===== src/rtl/ctrl_word_pkg.sv =====
// ---------------------------------------------------------------------------
// ctrl_word_pkg : shared types and encodings for the control-word interface
// Revision      : 1.0
// ---------------------------------------------------------------------------
`default_nettype none

package ctrl_word_pkg;

  localparam int CW_DATA_W = 16;
  localparam int CW_SEL_W  = 4;
  localparam int FLAGS_W   = 5;

  localparam logic [7:0] OP_AND = 8'h01;
  localparam logic [7:0] OP_OR  = 8'h02;
  localparam logic [7:0] OP_XOR = 8'h03;
  localparam logic [7:0] OP_ADD = 8'h05;
  localparam logic [7:0] OP_SUB = 8'h09;
  localparam logic [7:0] OP_CMP = 8'h0B;
  localparam logic [7:0] OP_MOV = 8'h0D;
  localparam logic [7:0] OP_LSH = 8'h84;
  localparam logic [7:0] OP_RSH = 8'h85;

  localparam logic [1:0] MUX_IMM  = 2'd0;
  localparam logic [1:0] MUX_REGA = 2'd1;
  localparam logic [1:0] MUX_REGB = 2'd2;
  localparam logic [1:0] MUX_ZERO = 2'd3;

  // PSR layout {C,L,F,Z,N}
  localparam int FLAG_N = 0;
  localparam int FLAG_Z = 1;
  localparam int FLAG_F = 2;
  localparam int FLAG_L = 3;
  localparam int FLAG_C = 4;

  typedef enum logic [1:0] {
    ST_IDLE = 2'd0,
    ST_READ = 2'd1,
    ST_EXEC = 2'd2,
    ST_RESP = 2'd3
  } state_e;

  typedef struct packed {
    logic [CW_SEL_W-1:0]  sel_a;
    logic [CW_SEL_W-1:0]  sel_b;
    logic [CW_SEL_W-1:0]  sel_in;
    logic [CW_DATA_W-1:0] imm;
    logic [1:0]           mux_sel;
    logic [7:0]           opcode;
    logic                 we;
  } ctrl_word_t;

endpackage

`default_nettype wire


===== src/rtl/ctrl_word_exec_alu16.sv =====
// ---------------------------------------------------------------------------
// alu16    : combinational ALU, R = B op M, with PSR update
// Revision : 1.0
// ---------------------------------------------------------------------------
`default_nettype none

module alu16
  import ctrl_word_pkg::*;
(
  input  logic [15:0]        m_i,
  input  logic [15:0]        b_i,
  input  logic [7:0]         op_i,
  input  logic [FLAGS_W-1:0] flags_i,
  output logic [15:0]        r_o,
  output logic [FLAGS_W-1:0] flags_o,
  output logic               wr_o,
  output logic               err_o
);

  logic [16:0] sum_w;
  logic [16:0] diff_w;
  logic        set_zn_w;

  // Bit 16 of the difference is the unsigned borrow (B < M).
  assign sum_w  = {1'b0, b_i} + {1'b0, m_i};
  assign diff_w = {1'b0, b_i} - {1'b0, m_i};

  always_comb begin
    r_o      = '0;
    flags_o  = flags_i;
    wr_o     = 1'b1;
    err_o    = 1'b0;
    set_zn_w = 1'b1;
    case (op_i)
      OP_ADD: begin
        r_o             = sum_w[15:0];
        flags_o[FLAG_C] = sum_w[16];
        flags_o[FLAG_F] = (b_i[15] == m_i[15]) && (sum_w[15] != b_i[15]);
      end
      OP_SUB: begin
        r_o             = diff_w[15:0];
        flags_o[FLAG_C] = diff_w[16];
        flags_o[FLAG_F] = (b_i[15] != m_i[15]) && (diff_w[15] != b_i[15]);
      end
      OP_CMP: begin
        wr_o            = 1'b0;
        set_zn_w        = 1'b0;
        flags_o[FLAG_Z] = (b_i == m_i);
        flags_o[FLAG_N] = ($signed(b_i) < $signed(m_i));
        flags_o[FLAG_L] = (b_i < m_i);
      end
      OP_AND:  r_o = b_i & m_i;
      OP_OR:   r_o = b_i | m_i;
      OP_XOR:  r_o = b_i ^ m_i;
      OP_MOV:  r_o = m_i;
      OP_LSH:  r_o = b_i << m_i[3:0];
      OP_RSH:  r_o = b_i >> m_i[3:0];
      default: begin
        wr_o     = 1'b0;
        err_o    = 1'b1;
        set_zn_w = 1'b0;
      end
    endcase
    if (set_zn_w) begin
      flags_o[FLAG_Z] = (r_o == '0);
      flags_o[FLAG_N] = r_o[15];
    end
  end

endmodule

`default_nettype wire


===== src/rtl/ctrl_word_exec.sv =====
// ---------------------------------------------------------------------------
// ctrl_word_exec : control-word execution engine (regfile + ALU + handshakes)
// Revision       : 1.0
// ---------------------------------------------------------------------------
`default_nettype none

module ctrl_word_exec
  import ctrl_word_pkg::*;
#(
  parameter int DATA_W = CW_DATA_W,
  parameter int NREGS  = 16
) (
  input  logic                     Clock,
  input  logic                     Reset,
  input  logic                     CmdValid,
  output logic                     CmdReady,
  input  logic [$clog2(NREGS)-1:0] SelectA,
  input  logic [$clog2(NREGS)-1:0] SelectB,
  input  logic [$clog2(NREGS)-1:0] SelectIn,
  input  logic [DATA_W-1:0]        Immediate,
  input  logic [1:0]               MuxSelect,
  input  logic [7:0]               OpCode,
  input  logic                     WriteEnable,
  output logic                     RspValid,
  input  logic                     RspReady,
  output logic [DATA_W-1:0]        Result,
  output logic [FLAGS_W-1:0]       Flags,
  output logic                     OpError
);

  state_e               state_q, state_d;
  ctrl_word_t           cmd_q;
  logic [DATA_W-1:0]    rega_q, regb_q, result_q;
  logic [FLAGS_W-1:0]   flags_q;
  logic                 operr_q;
  logic [DATA_W-1:0]    regs_q [NREGS];

  logic [DATA_W-1:0]    mux_w, alu_r_w;
  logic [FLAGS_W-1:0]   alu_flags_w;
  logic                 alu_wr_w, alu_err_w;

  always_comb begin
    state_d = state_q;
    case (state_q)
      ST_IDLE: if (CmdValid) state_d = ST_READ;
      ST_READ: state_d = ST_EXEC;
      ST_EXEC: state_d = ST_RESP;
      ST_RESP: if (RspReady) state_d = ST_IDLE;
      default: state_d = ST_IDLE;
    endcase
  end

  always_comb begin
    mux_w = '0;
    case (cmd_q.mux_sel)
      MUX_IMM:  mux_w = cmd_q.imm;
      MUX_REGA: mux_w = rega_q;
      MUX_REGB: mux_w = regb_q;
      MUX_ZERO: mux_w = '0;
      default:  mux_w = '0;
    endcase
  end

  alu16 u_alu (
    .m_i     (mux_w),
    .b_i     (regb_q),
    .op_i    (cmd_q.opcode),
    .flags_i (flags_q),
    .r_o     (alu_r_w),
    .flags_o (alu_flags_w),
    .wr_o    (alu_wr_w),
    .err_o   (alu_err_w)
  );

  // Operands are latched in READ, so a word writing its own source reads the old value.
  always_ff @(posedge Clock or posedge Reset) begin
    if (Reset) begin
      state_q  <= ST_IDLE;
      cmd_q    <= '0;
      rega_q   <= '0;
      regb_q   <= '0;
      result_q <= '0;
      flags_q  <= '0;
      operr_q  <= 1'b0;
      for (int i = 0; i < NREGS; i++) regs_q[i] <= '0;
    end else begin
      state_q <= state_d;
      if (state_q == ST_IDLE && CmdValid) begin
        cmd_q <= '{sel_a: SelectA, sel_b: SelectB, sel_in: SelectIn, imm: Immediate,
                   mux_sel: MuxSelect, opcode: OpCode, we: WriteEnable};
      end
      if (state_q == ST_READ) begin
        rega_q <= regs_q[cmd_q.sel_a];
        regb_q <= regs_q[cmd_q.sel_b];
      end
      if (state_q == ST_EXEC) begin
        result_q <= alu_r_w;
        flags_q  <= alu_flags_w;
        operr_q  <= alu_err_w;
        if (cmd_q.we && alu_wr_w) regs_q[cmd_q.sel_in] <= alu_r_w;
      end
    end
  end

  assign CmdReady = (state_q == ST_IDLE);
  assign RspValid = (state_q == ST_RESP);
  assign Result   = result_q;
  assign Flags    = flags_q;
  assign OpError  = operr_q;

endmodule

`default_nettype wire


===== config.mk =====
export PLATFORM = asap7
export DESIGN_NAME = ctrl_word_exec
export DESIGN_NICKNAME = d
export VERILOG_FILES = /design/src/rtl/ctrl_word_pkg.sv /design/src/rtl/ctrl_word_exec_alu16.sv /design/src/rtl/ctrl_word_exec.sv
export SDC_FILE = /design/constraint.sdc
export NUM_CORES = 1
export LEC_CHECK = 0
export ABC_AREA = 1
export BUFFER_PORTS_ARGS = -buffer_cell BUFx2_ASAP7_75t_R
export CAP_MARGIN = 20
export CORE_MARGIN = 1.5
export CORE_UTILIZATION = 35
export CORNER = TC
export DETAILED_ROUTE_END_ITERATION = 12
export GPL_TIMING_DRIVEN = 0
export PLACE_DENSITY_LB_ADDON = 0.08
export SLEW_MARGIN = 20
export SYNTH_ARGS = -nofsm -noshare
export SYNTH_HDL_FRONTEND = slang
export SYNTH_HIERARCHICAL = 1
export SYNTH_MINIMUM_KEEP_SIZE = 0
export SYNTH_SLANG_ARGS = --single-unit

===== constraint.sdc =====
# times in ps, capacitances in fF
create_clock -name Clock -period 1270 [get_ports Clock]
set_input_delay 381 -clock Clock [delete_from_list [all_inputs] [get_ports Clock]]
set_output_delay 381 -clock Clock [all_outputs]
set_load 2 [all_outputs]

==> results of run 1 <==
==> power by group <==
part           internal [W]  switching [W]
clock              0.000156       0.000135
sequential         0.000282      0.0000234
combinational      0.000527        0.00137
==> worst register-to-register path, stage delays in order, from the launching register on <==
cell and delay (ps):
DFFASRHQNx1 57, BUFx2 33, INVx1 19, NOR2x1 26, BUFx2 39, AO221x1 52, BUFx3 42, NAND2x1 30
INVx1 27, FAx1 62, INVx1 36, FAx1 35, INVx1 32, NAND3x1 39, INVx1 20, OA211x2 36
NOR2x1 20, INVx1 16, FAx1 43, INVx1 28, AOI22x1 18, NAND3x1 24, NOR2x1 19, INVx1 38
INVx1 48, BUFx2 51, OR3x1 39, NAND2x1 14
==> stage by stage <==
step	total power, W	hold WS, ps
after detailed placement	0.00218	69.7
after global placement	0.00218	69.5
after global routing	0.00256	71.0
after CTS	0.00247	69.7
after floorplan	0.00181	67.6
final	0.00249	69.4
==> layout by cell type (no fill, tap or decap), drive strengths merged <==
cell type  synthesis  routed
AND2              31      31
AND3              46      46
AND4               1       1
AND5               2       2
AO21             233     233
AO221             18      18
AOI21            315     315
AOI211            72      72
AOI22              9       9
AOI221             1       1
BUF              304     412
CKINVDC            0       2
DFFASRHQN        351     351
FA                 6       6
INV              495     498
MAJ                1       1
NAND2            857     857
NAND3             19      19
NOR2             299     299
NOR3              14      14
OA21              13      13
OA211              2       2
OA22               1       1
OAI21            415     415
OAI22              5       5
OR2                3       3
OR3              259     259
OR4                4       4
OR5                1       1
TIEHI              1     351
XNOR2             12      12
XOR2              13      13
==> worst max-delay path by stage <==
stage	start	to	slack [ps]
2_1_floorplan	Reset	Flags[0]	409
4_1_cts	cmd_q[9]	regs_q[95]	293
3_3_place_gp	Reset	Result[5]	148
3_5_place_dp	cmd_q[9]	regs_q[95]	297
5_1_grt	cmd_q[9]	regs_q[95]	251
6_report	cmd_q[9]	regs_q[95]	303
==> state kept, by name (all words and copies together), names as in the netlist <==
register / cells
cmd_q: 39
regs_q: 256
Flags: 5
rega_q: 16
state_q: 2
regb_q: 16
Result: 16
OpError: 1
==> cell type report <==
type,instances,area share
plain buffers,304,0.0506
clock buffers,37,0.0191
clock inverters,5,0.00214
inverters,495,0.0452
multi-input cells,2652,0.547
flip-flops and latches,351,0.271
well taps,331,0.0196
tie cells,351,0.0313
repair buffers,71,0.0142
==> cells by family after synthesis <==
family | after synthesis | synth area share
and+or+nand+nor | 1536 | 0.309
DFF | 351 | 0.297
xor gates and xnor gates | 25 | 0.00893
buffers and inverters | 799 | 0.105
adders and majority gates | 7 | 0.00302
other | 1 | 0.0000975
AOI/OAI and AO/OA | 1084 | 0.278
==> routing by layer <==
metal | part of all wire | global-route usage | wire [µm] | vias to the layer above
M6 | 0.000057 | 0 | 1 | 0
M5 | 0.022 | 0.0199 | 386 | 2
M2 | 0.38 | 0.309 | 6720 | 21600
M3 | 0.52 | 0.293 | 9010 | 2108
M4 | 0.078 | 0.0252 | 1360 | 217
M1 | - | - | - | 12700
M7 | 0 | 0 | 0 | -
==> impl_metrics.env, run 1 <==
export IMPL_cp_data_arrival_time_ps=1045
export IMPL_max_slew_margin=0.402
export IMPL_ff2ff_setup_slack_ps=303
export IMPL_io_pins=67
export IMPL_max_cap_violations=0
export IMPL_cts_buffer_depth=3
export IMPL_cp_slowest_cell="FAx1"
export IMPL_fillers=6998
export IMPL_postPlaceCellArea_um2=481
export IMPL_synth_area_per_cell_um2=0.118
export IMPL_rsz0062_at_grt="no"
export IMPL_postLayoutCoreUtil=0.386
export IMPL_grt_total_usage=0.134
export IMPL_worstMarginPinSlew_ps=191
export IMPL_post_cts_setup_buffer_count=0
export IMPL_cpPeakStageDelay_ps=61
export IMPL_grt_pass1_vias=30200
export IMPL_viasPerCell=7.96
export IMPL_globalplace_congestion=0.659
export IMPL_drtIter0Drc=589
export IMPL_numClockSinks=351
export IMPL_path_buf_inv=13
export IMPL_cts_made_buffers=24
export IMPL_power_density_mw_per_mm2=5070
export IMPL_multi_input_area_um2=269
export IMPL_synth_top_area_frac=0.297
export IMPL_drt_wl_total_mm=17.5
export IMPL_clock_latency_ps=105
export IMPL_synth_area_leaders="DFFASRHQNx1, NAND2x1, OAI21x1, AOI21x1, NOR2x1"
export IMPL_die_w_um=38.8
export IMPL_yosysTopAreaCell="DFFASRHQNx1"
export IMPL_setup_ws_ps=303
export IMPL_ys_types=42
export IMPL_die_area_mm2=0.00151
export IMPL_synthFlopType="DFFASRHQNx1"
export IMPL_min_from="rega_q[4]"
export IMPL_grt_max_degree=70
export IMPL_worstPathMaxFanout=10
export IMPL_clk_pin_slew_worst_paths_ps=17
export IMPL_cts_tree="done"
export IMPL_drc=0
export IMPL_coreArea_mm2=0.00127
export IMPL_drt_pass1_iterations=5
export IMPL_postSynthCellCount=3803
export IMPL_startpoint_type="flip-flop"
export IMPL_seqCellArea_um2=133
export IMPL_cts_root_buf="BUFx8"
export IMPL_r2r_start="cmd_q[9]"
export IMPL_numPortBuffers=66
export IMPL_r2r_end="regs_q[95]"
export IMPL_slew_viol_final=0
export IMPL_final_antenna_net_count=0
export IMPL_required_ps=1348
export IMPL_synth_commonest_cells="NAND2x1, INVx1, OAI21x1, DFFASRHQNx1, AOI21x1"
export IMPL_dieHeight_um=38.8
export IMPL_async_reset_ff_frac=1.00
export IMPL_hold_depth=3
export IMPL_p_leak_nw=361
export IMPL_hold_end="rega_q[4]"
export IMPL_post_route_period_util=0.762
export IMPL_stdcell_count=4597
export IMPL_cp_common_cell="INVx1"
export IMPL_status="finished clean"
export IMPL_synth_most_common_cell="NAND2x1"
export IMPL_vias=36600
export IMPL_htree_levels=1
export IMPL_tns_ps=0
export IMPL_postCtsResizedCells=0
export IMPL_seq_area_frac_synth=0.297
export IMPL_endpoint_kind="flip-flop"
export IMPL_fin_nets=4299
export IMPL_diodes=0
export IMPL_final_hold_viol_count=0
export IMPL_routedWlPerCell_um=3.80
export IMPL_vdd_ir_drop_max_mv=1.92
export IMPL_design_area_um2=491
export IMPL_clock_skew_ps=13.8
export IMPL_ys_ff_latch=351
export IMPL_grt_overflow_total=0
export IMPL_worst_path_dominant_cell_family="buffers and inverters"
export IMPL_grt_pass1_wl_mm=23.4
export IMPL_path_class="reg2reg"
export IMPL_dp_cells=4555
export IMPL_fmaxAchievable_mhz=1030
export IMPL_r2r_cells=27
export IMPL_initial_core_util=0.352
export IMPL_setup_violations=0
export IMPL_place_hpwl_mm=13.8
export IMPL_final_layout_size_suffix_gt1_frac=0.127
export IMPL_cts_hold_fix_buffers=0
export IMPL_holdCritPathClass="reg2reg"
export IMPL_areaGrowthSynthToFinish_pct=9.46
export IMPL_num_rows=132
export IMPL_syn_cell_area_um2=449
export IMPL_synth_warnings=33
export IMPL_pre_cts_ws_ps=297
export IMPL_min_period_ps=967
export IMPL_critical_path_depth=27
No activity file was read; power rests on OpenSTA's default activity.
==> run 2: changes to the inputs <==
==> constraint.sdc (replaced) <==
# times in ps, capacitances in fF
create_clock -name Clock -period 860 [get_ports Clock]
set_input_delay 258 -clock Clock [delete_from_list [all_inputs] [get_ports Clock]]
set_output_delay 258 -clock Clock [all_outputs]
set_load 2 [all_outputs]
==> impl_metrics.env, run 2 (synthesis gave the netlist of run 1 again) <==
export IMPL_grt_total_usage=0.134
export IMPL_drtIter0Drc=647
export IMPL_vdd_ir_drop_max_mv=2.84
export IMPL_power_total_w=0.00369
export IMPL_fmaxAchievable_mhz=1230
export IMPL_status="finished clean"
export IMPL_endpoint_kind="flip-flop"
export IMPL_p_leak_nw=362
export IMPL_min_period_ps=816
export IMPL_grt_pass1_vias=30200
export IMPL_top_register="regs_q"
export IMPL_cts_tree="done"
export IMPL_drt_pass1_iterations=5
export IMPL_globalplace_congestion=0.659
export IMPL_final_cell_mix="NAND2x1, INVx1, OAI21x1, DFFASRHQNx1, TIEHIx1"
export IMPL_post_route_period_util=0.949
export IMPL_drt_wl_total_mm=17.5
export IMPL_numPortBuffers=66
export IMPL_clk_pin_slew_worst_paths_ps=18
export IMPL_max_cap_violations=0
export IMPL_fillers=7008
export IMPL_vias=36700
export IMPL_dieHeight_um=38.8
export IMPL_rsz0062_at_grt="no"
export IMPL_worstPathMaxFanout=10
export IMPL_clock_skew_ps=13.4
export IMPL_max_slew_margin=0.341
export IMPL_areaGrowthSynthToFinish_pct=9.60
export IMPL_stdcell_count=4602
export IMPL_cts_root_buf="BUFx8"
export IMPL_required_ps=940
export IMPL_final_hold_viol_count=0
export IMPL_top_regs="regs_q x256, cmd_q x39"
export IMPL_grt_overflow_total=0
export IMPL_htree_levels=1
export IMPL_routedWlPerCell_um=3.80
export IMPL_worstMarginPinSlew_ps=211
export IMPL_holdCritPathClass="reg2reg"
export IMPL_hold_slack_ps=69.5
export IMPL_power_density_mw_per_mm2=7510
export IMPL_final_antenna_net_count=0
export IMPL_final_layout_size_suffix_gt1_frac=0.129
export IMPL_diodes=0
export IMPL_startpoint_type="flip-flop"
export IMPL_path_class="reg2reg"
export IMPL_place_hpwl_mm=13.8
export IMPL_drc=0
export IMPL_coreArea_mm2=0.00127
export IMPL_final_common_cell="NAND2x1"
export IMPL_setup_violations=0
export IMPL_design_area_um2=492
export IMPL_slew_viol_final=0
export IMPL_dp_cells=4555
export IMPL_cts_hold_fix_buffers=0
export IMPL_clock_latency_ps=104
export IMPL_largest_reg_flops=256
export IMPL_cp_data_arrival_time_ps=896
export IMPL_postLayoutCoreUtil=0.386
export IMPL_numClockSinks=351
export IMPL_cts_made_buffers=24
export IMPL_cts_buffer_depth=3
export IMPL_grt_pass1_wl_mm=23.4
export IMPL_multi_input_area_um2=269
export IMPL_num_rows=132
export IMPL_grt_max_degree=70
export IMPL_viasPerCell=7.96
export IMPL_die_area_mm2=0.00151
export IMPL_fin_nets=4304
export IMPL_seqCellArea_um2=133
export IMPL_initial_core_util=0.352
export IMPL_io_pins=67
export IMPL_postPlaceCellArea_um2=481
export IMPL_die_w_um=38.8
## run 2: worst max-delay path, stage by stage (launching register included)
cell         delay, ps
DFFASRHQNx1         57
BUFx2               32
INVx1               17
AND2x2              30
BUFx2               33
AO221x2             49
BUFx4f              34
NAND2x2             23
INVx2               16
FAx1                36
INVx1               27
FAx1                33
INVx1               23
BUFx3               27
NAND2x1             16
AO21x1              33
NOR3x1              25
NOR2x1              17
NAND2x1             11
AOI21x1             14
NOR2x1              28
INVx1               16
INVx1               44
BUFx2               66
OR3x1               44
NAND2x1             12
## run 2: final timing paths
path	startpoint	endpoint	slack, ps	cells past startpoint
worst max register to register	cmd_q[9]	regs_q[45]	44	25
min in group asynchronous	Reset	regs_q[181]	169	2
worst min register to register	rega_q[4]	rega_q[4]	69	3
worst max-delay path	cmd_q[9]	regs_q[45]	44	25
worst min-delay path	rega_q[4]	rega_q[4]	69	3
max in group asynchronous	Reset	Result[14]	446	4
## run 2: report_power, final
| group | internal (W) | switching (W) | total [W] |
|---|---|---|---|
| logic | 0.000788 | 0.00203 | 0.00281 |
| clock network | 0.000231 | 0.000198 | 0.000429 |
| registers | 0.000416 | 0.0000346 | 0.000451 |
## run 2: metal layers
metal,vias up,global-route usage,wire (µm)
M1,12700,-,-
M7,-,0,0
M3,2135,0.293,9000
M4,206,0.0252,1360
M6,0,0,1
M5,2,0.0199,391
M2,21600,0.309,6720
## run 2: through the flow
stage | setup slack [ps] | TNS [ps]
after CTS | 3.33 | 0
after global routing | 7.24 | 0
after floorplan | 84.6 | 0
final | 44.2 | 0
after global placement | -139 | -36173
after detailed placement | -113 | -1569
## run 2: cell type report
class                           instances  area share
Clock buffer                           37      0.0190
Tap cell                              331      0.0196
Clock inverter                          5     0.00213
Buffer                                302      0.0503
Inverter                              495      0.0453
Sequential cell                       351       0.271
Timing Repair Buffer                   78      0.0155
Multi-Input combinational cell       2652       0.546
Tie cell                              351      0.0312
## run 2: what timing repair did
item,CTS,global route
setup endpoints to repair,28,14
pin swaps,1,2
setup buffers,3,4
gates resized for setup,6,2
